File: config.mk
export PLATFORM = ihp-sg13g2
export DESIGN_NAME = psum_ofifo_flat
export DESIGN_NICKNAME = d
export VERILOG_FILES = /design/src/rtl/psum_ofifo_if.sv /design/src/rtl/psum_ofifo.sv /design/src/flat_wrapper.sv
export SDC_FILE = /design/constraint.sdc
export NUM_CORES = 2
export LEC_CHECK = 0
export ABC_CLOCK_PERIOD_IN_PS = 3900
export BUFFER_PORTS_ARGS = -buffer_cell sg13g2_buf_4
export CAP_MARGIN = 30
export CORE_ASPECT_RATIO = 1.75
export CORE_MARGIN = 25
export CORE_UTILIZATION = 60
export CTS_BUF_LIST = sg13g2_buf_8
export DETAILED_ROUTE_END_ITERATION = 16
export GPL_ROUTABILITY_DRIVEN = 0
export MAX_ROUTING_LAYER = Metal4
export PLACE_DENSITY = 0.9
export SYNTH_ARGS = -nofsm -noshare
export SYNTH_HDL_FRONTEND = slang
export SYNTH_SLANG_ARGS = --single-unit
File: constraint.sdc
create_clock -name clk -period 3.9 [get_ports clk]
set_input_delay 0.585 -clock clk [delete_from_list [all_inputs] [get_ports clk]]
set_output_delay 0.585 -clock clk [all_outputs]
set_load 0.01 [all_outputs]
File: src/rtl/psum_ofifo_if.sv
// psum_ofifo_if: bundle between the MAC column row and the psum output FIFO.
//   master : producer/consumer side (drives in/wr/rd, observes row + flags)
//   slave  : the FIFO (consumes in/wr/rd, drives out + flags)
// Signals:
//   in          col*bw_psum  packed per-lane partial sums, lane i at [i*bw_psum +: bw_psum]
//   wr          col          per-lane write strobe
//   rd          1            pop one aligned row
//   out         col*bw_psum  head entry of every lane (zero when no full row)
//   o_valid     1            every lane non-empty
//   o_full      1            at least one lane full
//   o_empty     1            every lane empty
//   o_overflow  1            sticky: a write was dropped
//   o_underflow 1            sticky: rd seen without a complete row
interface psum_ofifo_if #(
  parameter int col     = 8,
  parameter int bw_psum = 22
);
  logic [col*bw_psum-1:0] in;
  logic [col-1:0]         wr;
  logic                   rd;
  logic [col*bw_psum-1:0] out;
  logic                   o_valid;
  logic                   o_full;
  logic                   o_empty;
  logic                   o_overflow;
  logic                   o_underflow;

  modport master (
    output in, wr, rd,
    input  out, o_valid, o_full, o_empty, o_overflow, o_underflow
  );

  modport slave (
    input  in, wr, rd,
    output out, o_valid, o_full, o_empty, o_overflow, o_underflow
  );
endinterface

File: src/rtl/psum_ofifo.sv
// psum_ofifo: per-column partial-sum FIFOs that absorb the column-to-column
// write skew and present one column-aligned row to the downstream writer.
// Ports:
//   clk    rising-edge clock
//   reset  asynchronous active-low reset (clears pointers and sticky flags)
//   bus    psum_ofifo_if.slave (in/wr/rd in, out + status flags out)
// A row is only poppable when every lane holds an entry; all lanes pop
// together, so a single shared read pointer serves every lane.
module psum_ofifo #(
  parameter int col     = 8,
  parameter int bw_psum = 22,
  parameter int depth   = 16
) (
  input  logic        clk,
  input  logic        reset,
  psum_ofifo_if.slave bus
);

  localparam int AW = $clog2(depth);
  localparam int PW = AW + 1;

  logic [PW-1:0] wptr_q [col];
  logic [PW-1:0] wptr_d [col];
  logic [PW-1:0] rptr_q;
  logic [PW-1:0] rptr_d;
  logic          ovf_q, ovf_d;
  logic          unf_q, unf_d;

  logic signed [bw_psum-1:0] mem_q [col][depth];

  logic [col-1:0] lane_full;
  logic [col-1:0] lane_empty;
  logic [col-1:0] wr_ok;
  logic           valid;
  logic           pop;

  // Lane status is purely a function of the pointers.
  always_comb begin
    for (int i = 0; i < col; i++) begin
      lane_empty[i] = (wptr_q[i] == rptr_q);
      lane_full[i]  = (wptr_q[i][AW] != rptr_q[AW]) &&
                      (wptr_q[i][AW-1:0] == rptr_q[AW-1:0]);
    end
    valid = ~|lane_empty;
    pop   = bus.rd & valid;
    // A full lane still accepts a write when the same edge pops its head.
    wr_ok = bus.wr & (~lane_full | {col{pop}});
  end

  always_comb begin
    for (int i = 0; i < col; i++) begin
      wptr_d[i] = wptr_q[i] + PW'(wr_ok[i]);
    end
    rptr_d = rptr_q + PW'(pop);
    ovf_d  = ovf_q | (|(bus.wr & ~wr_ok));
    unf_d  = unf_q | (bus.rd & ~valid);
  end

  always_ff @(posedge clk or negedge reset) begin
    if (!reset) begin
      for (int i = 0; i < col; i++) begin
        wptr_q[i] <= '0;
      end
      rptr_q <= '0;
      ovf_q  <= 1'b0;
      unf_q  <= 1'b0;
    end else begin
      for (int i = 0; i < col; i++) begin
        wptr_q[i] <= wptr_d[i];
      end
      rptr_q <= rptr_d;
      ovf_q  <= ovf_d;
      unf_q  <= unf_d;
    end
  end

  // Storage is deliberately left out of reset; pointers alone define contents.
  always_ff @(posedge clk) begin
    for (int i = 0; i < col; i++) begin
      if (wr_ok[i]) begin
        mem_q[i][wptr_q[i][AW-1:0]] <= bus.in[i*bw_psum +: bw_psum];
      end
    end
  end

  // First-word-fall-through row, forced to zero until every lane has data.
  always_comb begin
    bus.out = '0;
    for (int i = 0; i < col; i++) begin
      if (valid) begin
        bus.out[i*bw_psum +: bw_psum] = mem_q[i][rptr_q[AW-1:0]];
      end
    end
    bus.o_valid     = valid;
    bus.o_full      = |lane_full;
    bus.o_empty     = &lane_empty;
    bus.o_overflow  = ovf_q;
    bus.o_underflow = unf_q;
  end

endmodule

File: src/flat_wrapper.sv
// flat-port wrapper written by rule: the top's interface ports become plain ports
module psum_ofifo_flat 
#(
  parameter int col     = 8,
  parameter int bw_psum = 22,
  parameter int depth   = 16
)
  (clk, reset, bus_in, bus_wr, bus_rd, bus_out, bus_o_valid, bus_o_full, bus_o_empty, bus_o_overflow, bus_o_underflow);
  psum_ofifo_if #(.col(col), .bw_psum(bw_psum)) bus_i ();
  input  logic clk;
  input  logic reset;
  input wire logic [$bits(bus_i.in)-1:0] bus_in;
  input wire logic [$bits(bus_i.wr)-1:0] bus_wr;
  input wire logic [$bits(bus_i.rd)-1:0] bus_rd;
  output wire logic [$bits(bus_i.out)-1:0] bus_out;
  output wire logic [$bits(bus_i.o_valid)-1:0] bus_o_valid;
  output wire logic [$bits(bus_i.o_full)-1:0] bus_o_full;
  output wire logic [$bits(bus_i.o_empty)-1:0] bus_o_empty;
  output wire logic [$bits(bus_i.o_overflow)-1:0] bus_o_overflow;
  output wire logic [$bits(bus_i.o_underflow)-1:0] bus_o_underflow;
  assign bus_i.in = bus_in;
  assign bus_i.wr = bus_wr;
  assign bus_i.rd = bus_rd;
  assign bus_out = bus_i.out;
  assign bus_o_valid = bus_i.o_valid;
  assign bus_o_full = bus_i.o_full;
  assign bus_o_empty = bus_i.o_empty;
  assign bus_o_overflow = bus_i.o_overflow;
  assign bus_o_underflow = bus_i.o_underflow;
  psum_ofifo #(.col(col), .bw_psum(bw_psum), .depth(depth)) u_core (.clk(clk), .reset(reset), .bus(bus_i));
endmodule
File: ihp-sg13g2_excerpts/config.mk
# Excerpt of ihp-sg13g2/config.mk
# A value set with ?= is a default, which the design's own settings replace.
export DONT_USE_CELLS += \
sg13g2_lgcp_1 \
sg13g2_sighold \
sg13g2_slgcp_1 \
sg13g2_dfrbp_2
export CORE_MARGIN ?= 17.5
export PLACE_DENSITY ?= 0.65
export MIN_ROUTING_LAYER    ?= Metal2
export MAX_ROUTING_LAYER    ?= Metal5
File: ihp-sg13g2_excerpts/tech.lef
# Excerpt of ihp-sg13g2/lef/sg13g2_tech.lef
LAYER Metal2
  TYPE ROUTING ;
  DIRECTION VERTICAL ;
  PITCH 0.48 ;
  WIDTH 0.20 ;
END Metal2
LAYER Metal3
  TYPE ROUTING ;
  DIRECTION HORIZONTAL ;
  PITCH 0.42 ;
  WIDTH 0.20 ;
END Metal3
LAYER Metal4
  TYPE ROUTING ;
  DIRECTION VERTICAL ;
  PITCH 0.48 ;
  WIDTH 0.20 ;
END Metal4
LAYER Metal5
  TYPE ROUTING ;
  DIRECTION HORIZONTAL ;
  PITCH 0.42 ;
  WIDTH 0.20 ;
END Metal5
# Excerpt of ihp-sg13g2/lef/sg13g2_stdcell.lef
SITE CoreSite
  CLASS CORE ;
  SIZE 0.48 BY 3.78 ;
END CoreSite
File: ihp-sg13g2_excerpts/setRC.tcl
# Excerpt of ihp-sg13g2/setRC.tcl
# Resistance in kohm and capacitance in pF, per um of wire. Final timing uses extracted values instead.
set_layer_rc -layer Metal2 -resistance 2.53519E-03 -capacitance 1.69121E-04
set_layer_rc -layer Metal3 -resistance 1.54329E-03 -capacitance 1.82832E-04
set_layer_rc -layer Metal4 -resistance 6.31424E-04 -capacitance 1.66454E-04
set_layer_rc -layer Metal5 -resistance 6.84051E-04 -capacitance 8.57431E-05
set_wire_rc -signal -resistance 2.07259E-03 -capacitance 1.73072E-04
set_wire_rc -clock -resistance 2.48603E-03 -capacitance 1.44812E-04
File: ihp-sg13g2_excerpts/cells.lib
/* An excerpt, not the whole library; the values are those that the flow read. It holds, for a
   selection of cell families, the type with the most total area after synthesis. It also covers
   part of the worst setup path after layout. Some of that path's arcs have their delay table, in
   full. Further tables are examples, with their first few index points only. Other cells,
   attributes and tables are omitted. */
/* ihp-sg13g2/lib/sg13g2_stdcell_typ_1p20V_25C.lib */
library (sg13g2_stdcell_typ_1p20V_25C) {
  delay_model : table_lookup;
  capacitive_load_unit (1,pf);
  leakage_power_unit : "1pW";
  time_unit : "1ns";
  voltage_unit : "1V";
  input_threshold_pct_fall : 50;
  input_threshold_pct_rise : 50;
  nom_temperature : 25;
  nom_voltage : 1.2;
  output_threshold_pct_fall : 50;
  output_threshold_pct_rise : 50;
  slew_lower_threshold_pct_fall : 20;
  slew_lower_threshold_pct_rise : 20;
  slew_upper_threshold_pct_fall : 80;
  slew_upper_threshold_pct_rise : 80;
  operating_conditions (sg13g2_stdcell_typ_1p20V_25C) {
    process : 1;
    temperature : 25;
    voltage : 1.2;
  }
  lu_table_template (TIMING_DELAY_7x7ds1) {
    variable_1 : input_net_transition;
    variable_2 : total_output_net_capacitance;
  }
  power_lut_template (passive_POWER_7x1ds1) {
    variable_1 : input_transition_time;
  }
  cell (sg13g2_and3_1) {
    area : 12.7008;
    cell_leakage_power : 146.662;
    pin (X) {
      direction : "output";
      function : "(A*B*C)";
    }
    pin (A) {
      direction : "input";
      capacitance : 0.00253572;
    }
    pin (B) {
      direction : "input";
      capacitance : 0.00251441;
    }
    pin (C) {
      direction : "input";
      capacitance : 0.00252248;
    }
  }
  cell (sg13g2_buf_16) {
    area : 45.36;
    cell_leakage_power : 1385.39;
    pin (X) {
      direction : "output";
      function : "A";
    }
    pin (A) {
      direction : "input";
      capacitance : 0.0170499;
    }
  }
  cell (sg13g2_buf_4) {
    area : 14.5152;
    pin (X) {
      direction : "output";
      function : "A";
      timing () {
        related_pin : "A";
        timing_sense : positive_unate;
        timing_type : combinational;
        cell_rise (TIMING_DELAY_7x7ds1) {
          index_1 ("0.0186, 0.0966, 0.174, 0.3294, 0.6408, 1.263, 2.5074");
          index_2 ("0.001, 0.0936, 0.156, 0.2592, 0.432, 0.72, 1.2");
          values ( \
            "0.0708627, 0.146472, 0.190494, 0.262318, 0.382614, 0.582578, 0.915767", \
            "0.112562, 0.189354, 0.233147, 0.305124, 0.425221, 0.625319, 0.958699", \
            "0.142069, 0.221334, 0.264958, 0.336668, 0.456993, 0.657009, 0.989728", \
            "0.186016, 0.270647, 0.313167, 0.384914, 0.504516, 0.704125, 1.03711", \
            "0.250398, 0.343617, 0.387176, 0.458528, 0.576566, 0.774763, 1.10751", \
            "0.343592, 0.452729, 0.497676, 0.567669, 0.685707, 0.882699, 1.21466", \
            "0.476174, 0.609273, 0.659483, 0.731131, 0.84833, 1.04444, 1.3752" \
          );
        }
      }
    }
    pin (A) {
      direction : "input";
      capacitance : 0.00370215;
    }
  }
  cell (sg13g2_dfrbpq_1) {
    area : 48.9888;
    cell_leakage_power : 510.516;
    pin (Q) {
      direction : "output";
      function : "IQ";
      timing () {
        related_pin : "CLK";
        timing_sense : non_unate;
        timing_type : rising_edge;
        cell_rise (TIMING_DELAY_7x7ds1) {
          index_1 ("0.0186, 0.0966, 0.174, 0.3294, 0.6408, 1.263, 2.5074");
          index_2 ("0.001, 0.0234, 0.039, 0.0648, 0.108, 0.18, 0.3");
          values ( \
            "0.156312, 0.221556, 0.264872, 0.336742, 0.456284, 0.655461, 0.98727", \
            "0.193883, 0.259702, 0.303134, 0.374646, 0.494267, 0.693571, 1.02603", \
            "0.219552, 0.28525, 0.328671, 0.400172, 0.519756, 0.718981, 1.05283", \
            "0.258003, 0.323679, 0.367198, 0.438686, 0.558207, 0.75734, 1.0894", \
            "0.313349, 0.378983, 0.422406, 0.494019, 0.613563, 0.812697, 1.14462", \
            "0.389671, 0.455303, 0.498808, 0.570266, 0.689911, 0.889149, 1.22102", \
            "0.492522, 0.55849, 0.601935, 0.673454, 0.793027, 0.992345, 1.32417" \
          );
        }
      }
    }
    pin (CLK) {
      direction : "input";
      capacitance : 0.00276968;
      internal_power () {
        rise_power (passive_POWER_7x1ds1) {
          index_1 ("0.0186, 0.0966, 0.174");
          values ( \
            "0.0110468, 0.0106605, 0.0106869" \
          );
        }
      }
    }
    pin (D) {
      direction : "input";
      capacitance : 0.00141962;
    }
    pin (RESET_B) {
      direction : "input";
      capacitance : 0.00508666;
    }
    ff (IQ,IQN) {
      clear : "RESET_B'";
      clocked_on : "CLK";
      next_state : "D";
    }
  }
  cell (sg13g2_mux2_1) {
    area : 18.144;
    cell_leakage_power : 246.339;
    pin (X) {
      direction : "output";
      function : "(!S*A0)+(S*A1)";
    }
    pin (A0) {
      direction : "input";
      capacitance : 0.00278055;
    }
    pin (A1) {
      direction : "input";
      capacitance : 0.00288461;
    }
    pin (S) {
      direction : "input";
      capacitance : 0.00505031;
    }
  }
  cell (sg13g2_nor2b_1) {
    area : 9.072;
    pin (Y) {
      direction : "output";
      function : "!(A+!B_N)";
      timing () {
        related_pin : "B_N";
        timing_sense : positive_unate;
        timing_type : combinational;
        cell_rise (TIMING_DELAY_7x7ds1) {
          index_1 ("0.0186, 0.0966, 0.174, 0.3294, 0.6408, 1.263, 2.5074");
          index_2 ("0.001, 0.0234, 0.039, 0.0648, 0.108, 0.18, 0.3");
          values ( \
            "0.0718906, 0.203199, 0.292994, 0.441362, 0.689935, 1.10338, 1.79305", \
            "0.105429, 0.236985, 0.327056, 0.475574, 0.724119, 1.13847, 1.82787", \
            "0.126989, 0.258726, 0.348764, 0.49739, 0.746092, 1.15988, 1.85035", \
            "0.15766, 0.290193, 0.380441, 0.529099, 0.777586, 1.19165, 1.88131", \
            "0.199678, 0.335331, 0.425212, 0.574097, 0.822785, 1.23694, 1.92687", \
            "0.257633, 0.399417, 0.489182, 0.638048, 0.887326, 1.3009, 1.99071", \
            "0.33249, 0.488753, 0.578974, 0.728364, 0.977157, 1.39116, 2.08124" \
          );
        }
      }
    }
    pin (A) {
      direction : "input";
      capacitance : 0.00292348;
    }
    pin (B_N) {
      direction : "input";
      capacitance : 0.00226593;
    }
  }
  cell (sg13g2_o21ai_1) {
    area : 9.072;
    cell_leakage_power : 126.64;
    pin (Y) {
      direction : "output";
      function : "!((A1+A2)*B1)";
    }
    pin (A1) {
      direction : "input";
      capacitance : 0.00337155;
    }
    pin (A2) {
      direction : "input";
      capacitance : 0.0033406;
    }
    pin (B1) {
      direction : "input";
      capacitance : 0.00320963;
    }
  }
}
# After elaboration in Yosys (flattened, before gate mapping)
# Memory sizes are Yosys's and may differ from the RTL's.
# Index checks and enable logic that the tools add are counted.
[classes]
reduce_logical = 21
eq_ne = 24
n_addsub = 9
order_cmp = 17
bitwise = 18
n_mux = 64
[ops]
columns = ["op", "count"]
rows = [
  ["352-bit two-way mux", 8],
  ["22-bit binary-select mux with 4-bit select", 8],
  ["22-bit demux with 4-bit select", 8],
  ["22-bit two-way mux", 32],
  ["5-bit by 1-bit adder with 5-bit output", 9],
  ["5-bit greater-or-equal comparator, second input constant", 9],
  ["4-bit NOT with 5-bit output", 9],
  ["5-bit == test", 8],
  ["5-bit by 1-bit less-than comparator with 1-bit output, second input constant", 8],
  ["4-bit == test", 8],
  ["8-bit OR reduction", 3],
  ["8-bit bitwise AND", 2],
  ["1-bit logical AND", 16],
  ["8-bit NOT", 2],
  ["1-bit two-way mux", 8],
  ["1-bit != test", 8],
  ["8-bit bitwise OR", 1],
  ["8-bit AND reduction", 1],
  ["1-bit bitwise AND", 2],
  ["1-bit bitwise OR", 2],
  ["1-bit logical NOT", 1],
]
[word_totals]
register_bits = 47
memories = 1
in_bits = 187
ram_bits = 2816
word_cells = 165
out_inout_bits = 181
[mem_list]
columns = ["memory", "depth", "word_bits", "rd", "rd_ports_with_merged_regs", "wr", "line_no", "source"]
rows = [
  ["u_core.mem_q", 8, 352, 8, 0, 8, "psum_ofifo.sv:29", "logic signed [bw_psum-1:0] mem_q [col][depth];"],
]

# Longest topological paths before layout
[depth]
word_depth = 10
depth_mapped = 14
mapped_depth_nobuf = 6

# Least setup slack after synthesis
# OpenSTA, ideal clock, no wires.
[synth_path]
path_kind = "reg-to-output"
start = "register u_core.rptr_q[2]"
end = "output port bus_out[13]"
required_time_ns = 3.315
path_stages_with_launch = 9
setup_slack_ns = 1.890
arrival_ns = 1.425
path_buffers = 5
cell_sequence = "dfrbpq_1 -> buf_8 -> buf_16 -> buf_2 -> buf_2 -> buf_1 -> mux4_1 -> mux4_1 -> nor2b_1"
[synth_between]
elab_chain_len = 5
word_cells_on_any_way = 14
cone_classes = "eq/ne: 8; mux: 4; bitwise: 1; reduce/logical: 1"
[synth_lines]
columns = ["item", "line_no", "source"]
rows = [
  ["start, declared", "psum_ofifo.sv:24", "logic [PW-1:0] rptr_q;"],
  ["start signal, assigned", "psum_ofifo.sv:71", "rptr_q <= rptr_d;"],
  ["4-bit NOT with 5-bit output (not written as such)", "psum_ofifo.sv:91", "bus.out[i*bw_psum +: bw_psum] = mem_q[i][rptr_q[AW-1:0]];"],
  ["22-bit binary-select mux with 4-bit select", "psum_ofifo.sv:91", ""],
  ["22-bit two-way mux (not written as such) (2 in a row)", "psum_ofifo.sv:91", ""],
  ["22-bit two-way mux *", "psum_ofifo.sv:90", "if (valid) begin"],
  ["end, declared", "flat_wrapper.sv:15", "output wire logic [$bits(bus_i.out)-1:0] bus_out;"],
]
# Mark *: on every way between the ends. The rest lies on a longest branch, timed or not. The select of a mux whose other input is x is not followed.

# Worst setup path in the final report
[layout_path]
start = "register u_core.rptr_q[2]"
end = "output port bus_out[20]"
# The elaborated chain is that of the path after synthesis.

# Cells and area after synthesis, for the excerpt's cell types
[synth_cells_by_type]
columns = ["lib_cell", "count", "total_area_um2"]
rows = [
  ["dfrbpq_1", 2863, 140254.9],
  ["mux2_1", 2640, 47900.2],
  ["buf_16", 120, 5443.2],
  ["o21ai_1", 295, 2676.2],
  ["and3_1", 185, 2349.6],
  ["nor2b_1", 230, 2086.6],
  ["buf_4", 110, 1596.7],
  ["other types (26)", 2750, 52222.4],
  ["total", 9193, 254529.8],
]

# Cell delays on the worst setup path of the routed design
# Loads are pin plus wire capacitance. Wire resistance can move a delay away from a plain table lookup.
[layout_path_start]
path_kind = "reg-to-output"
launch_clock_arrival_ns = 0.5122
[layout_path_arcs]
columns = ["lib_cell", "arc", "edge_in_out", "wire_delay_in_ns", "input_slew_ns", "fanout", "output_load_pF", "cell_delay_ns", "out_arrival_ns"]
rows = [
  ["dfrbpq_1", "CLK->Q", "rise->rise", 0.0000, 0.0374, 5, 0.0303, 0.2498, 0.7620],
  ["buf_2", "A->X", "rise->rise", 0.0001, 0.1283, 5, 0.0406, 0.1649, 0.9270],
  ["buf_2", "A->X", "rise->rise", 0.0013, 0.0930, 8, 0.0769, 0.2038, 1.1321],
  ["buf_1", "A->X", "rise->rise", 0.0012, 0.1627, 8, 0.1010, 0.3813, 1.5145],
  ["buf_1", "A->X", "rise->rise", 0.0012, 0.4134, 8, 0.0884, 0.3949, 1.9106],
  ["buf_2", "A->X", "rise->rise", 0.0008, 0.3629, 8, 0.1133, 0.3254, 2.2368],
  ["mux4_1", "S0->X", "rise->rise", 0.0023, 0.2358, 1, 0.0085, 0.2329, 2.4720],
  ["mux4_1", "A0->X", "rise->rise", 0.0001, 0.0579, 1, 0.0069, 0.1752, 2.6473],
  ["nor2b_1", "B_N->Y", "rise->rise", 0.0001, 0.0578, 1, 0.0217, 0.2098, 2.8572],
  ["buf_4", "A->X", "rise->rise", 0.0007, 0.2084, 1, 0.0145, 0.1635, 3.0214],
]
[layout_capture]
arrival_ns = 3.0217
required_time_ns = 3.3150
setup_slack_ns = 0.2933

==> results.md <==
* Fillers at between 15k and 20k
* Fin Hold WS at around 0.26 ns
* Post-synthesis cell area at between 200000 and 300000 sq um
* CP Depth at 9
* Setup TNS at 0 ns
* Hold path depth at 2
* Overall Global Routing Usage at between 10% and 20%
* Period minus WS final at 3.607 ns
* Via count of the first global-routing pass at 89.50k
* Routed Antenna Nets at 0
* R2R setup slack at about 0.54 ns
* DR WL Metal3 at ~190000 um
* Psw at between 30000 and 40000 uW
* CP startpoint: u_core.rptr_q[2]
* VDD IR max at between 10 and 15 mV
* Power share of the combinational group at between 30% and 40%
* Clk Latency, worst-skew pair at about 0.53 ns
* Syn Area/Cell at about 28 sq um
* Clock sink count at ~2.9k
* Fmax at about 0.28 GHz
* Slew Limit Fails at 0
* Clk root buf: buf_8
* Final cell count without fillers at 12.99k
* Final nets at 13.14k
* Placed instance count at roughly 13k
* Crit path largest cell delay at 0.39 ns
* Io pins at between 300 and 400
* Max clock buf depth at 4
* Leak at about 11 uW
* Unrepaired setup endpoints after global routing: false
* Slew margin rel. at 62.14%
* Count leader, synth: dfrbpq_1
* Total wire length at 509000 um
* Initial antenna violation count at 4
* DIE AREA at a little under 500000 sq um
* # Taps at 0
* Largest net degree at the start of global routing at 9
* Reg-to-reg startpoint: u_core.rptr_q[3]
* Max-fanout violation count at 0
* Worst slew pin tran at about 0.95 ns
* Seq/Total Area, Yosys at between 50% and 60%
* Internal cell power at about 90000 uW
* Die W at ~540 um
* Top cell type by total area after synthesis: dfrbpq_1
* DRC at 0
* Post-CTS Setup Bufs at 0
* Fin util at just under 70%
* Post-synth top cells: dfrbpq_1, mux2_1, mux4_1, buf_1, o21ai_1
* Hold Vio Cnt, Final at 0
* Drt wl/cell at 39.20 um
* Worst path cell trace: buf_2 -> buf_2 -> buf_1 -> buf_1 -> buf_2 -> mux4_1 -> mux4_1 -> nor2b_1 -> buf_4
* Hold_buf cts at 0
* Critical path peak fanout at 8
* Metal4 WL at between 20000 and 30000 um
* Port bufs at 367
* First-pass GRT wire length at roughly 750000 um
* Global route overflow at 0
* Mapped Cells at 9193
* Worst Hold Class: in -> reg
* RR Endpoint: u_core.mem_q[1][121]
* Max cap viols at 0
* H-tree levels at 6
* CP dominant cell by count: buf_2
* Clock buffer count from CTS at around 430
* DPL Wire Length at 392100 um
* P&R area growth vs syn at 11.68%
* Row Count at between 200 and 250
* Yosys top cell area share at approximately 55%
* Status: completed
* Via/cell ratio at roughly 6.7
* Critical Path Sink: bus_out[20]
* Data required, critical path at ~3.3 ns
* Clock transition at path regs at 0.04 ns
* Slowest CP cell: buf_1
* Drt pass-1 iters at 5
* Cell area power density at ~430 nW/um^2
* Setup WS post-layout at ~0.29 ns
* Clock Skew at around 0.028 ns
* CTS tree: built
* Ys flop type: dfrbpq_1
* Vias at 86.48k
* Critical path's top delay family: buffers and inverters
* Clock network fraction of design power at a little over an eighth
* Synth warn at 1
* Final count of negative-setup-slack endpoints at 0
* Share of cells above drive strength 1 at 7.787%
* Register share of total power at 52.4%
* Worst setup SP type: flip-flop
* Chip height at 911.6 um
* Core Region at about 420000 sq um
* R2r worst-path depth at 11
* Ratio of final minimum period to clock period at 92.48%
* Bufs and invs on worst path at 6
* Critical Path AT at approximately 3.0 ns
* Setup crit end kind: output pin
* Post-synthesis sequential element count at roughly 2.9k
* Pre-CTS WS at between 0.5 and 0.6 ns
* Net Sw Frac at approximately a quarter
* CP Class: reg -> out
* Metal2 WL at just under 300000 um
* Initial Util at about three fifths
* Top post-synthesis cells by area: dfrbpq_1, mux2_1, mux4_1
* Library cells used by synthesis at 33
* Starting DRT DRC Count at roughly 6.0k
-- worst min-delay path by stage --
stage | start | to | slack [ns]
after floorplan | u_core.wptr_q[34] | u_core.wptr_q[34] | 0.26
after global placement | u_core.bus.o_underflow | u_core.bus.o_underflow | 0.28
after detailed placement | u_core.bus.o_underflow | u_core.bus.o_underflow | 0.28
after CTS | bus_in[29] | u_core.mem_q[0][403] | 0.06
after global routing | bus_in[168] | u_core.mem_q[1][1070] | 0.03
final | bus_in[41] | u_core.mem_q[0][415] | 0.26
-- routing by layer --
metal,up-vias,track usage (%),part of all wire (%)
Metal5,-,-,0
Metal4,0,1.028,5.3
Metal3,3098,17.14,38
Metal2,41770,34.73,57
Metal1,41610,-,-
-- stage by stage --
stage | total power (uW) | area [sq um]
detailed placement | 106900 | 273400
global placement | 105000 | 273400
finish | 122800 | 284300
global route | 127400 | 284300
floorplan | 93820 | 275000
CTS | 122900 | 284200
-- registers in the layout (all words and copies together), names as in the netlist --
register,cells
u_core.bus.o_overflow,1
u_core.rptr_q,5
u_core.bus.o_underflow,1
u_core.mem_q,2816
u_core.wptr_q,40
-- logic make-up (layout without fill, tap and decap cells) --
logic type / count (synthesis) / count (layout) / share of synthesized area [%]
simple gates: 991 / 991 / 3.666
mux: 3520 / 3520 / 31.99
other cells: 1 / 2818 / 0.002851
flops: 2863 / 2863 / 55.10
buf+inv: 1219 / 2194 / 6.790
compound gates: 520 / 520 / 1.995
xor+xnor: 79 / 79 / 0.4505
-- power groups by stage --
stage / Combinational (uW) / Clock, uW / Sequential, uW
after detailed placement: 42200 / 0 / 64700
after floorplan: 31700 / 0 / 62100
after global routing: 45200 / 17000 / 65300
final: 42400 / 16000 / 64400
after CTS: 42600 / 15900 / 64400
after global placement: 41200 / 0 / 63800
-- layout make-up --
cell class / count / area [sq um] / area share, %
repair buffers: 1723 / 15710 / 5.526
flip-flops and latches: 2863 / 140300 / 49.34
diodes: 2 / 10.89 / 0.003830
tie cells: 2816 / 20440 / 7.189
clock inverters: 5 / 34.47 / 0.01213
clock buffers: 457 / 10780 / 3.792
inverters: 9 / 48.99 / 0.01723
multi-input cells: 5110 / 96990 / 34.12
-- cell usage in the layout (no fill, tap or decap), types with 12 or more instances in the layout --
master and instances:
a21oi_1 33, nor2b_1 230, tiehi 2816, a22oi_1 183
and3_1 185, and2_1 187, nand2b_1 23, mux2_1 2640
nand2_1 217, mux4_1 880, inv_1 12, dfrbpq_1 2862
nand3_1 31, buf_8 463, buf_4 392, o21ai_1 295
buf_1 1181, xnor2_1 28, nor2_1 73, xor2_1 51
buf_2 144
-- what timing repair did --
action / CTS / global route
setup endpoints to repair: 3 / 62
pin swaps: 0 / 0
resized for setup: 3 / 34
Power figures use the tool's default switching activity.
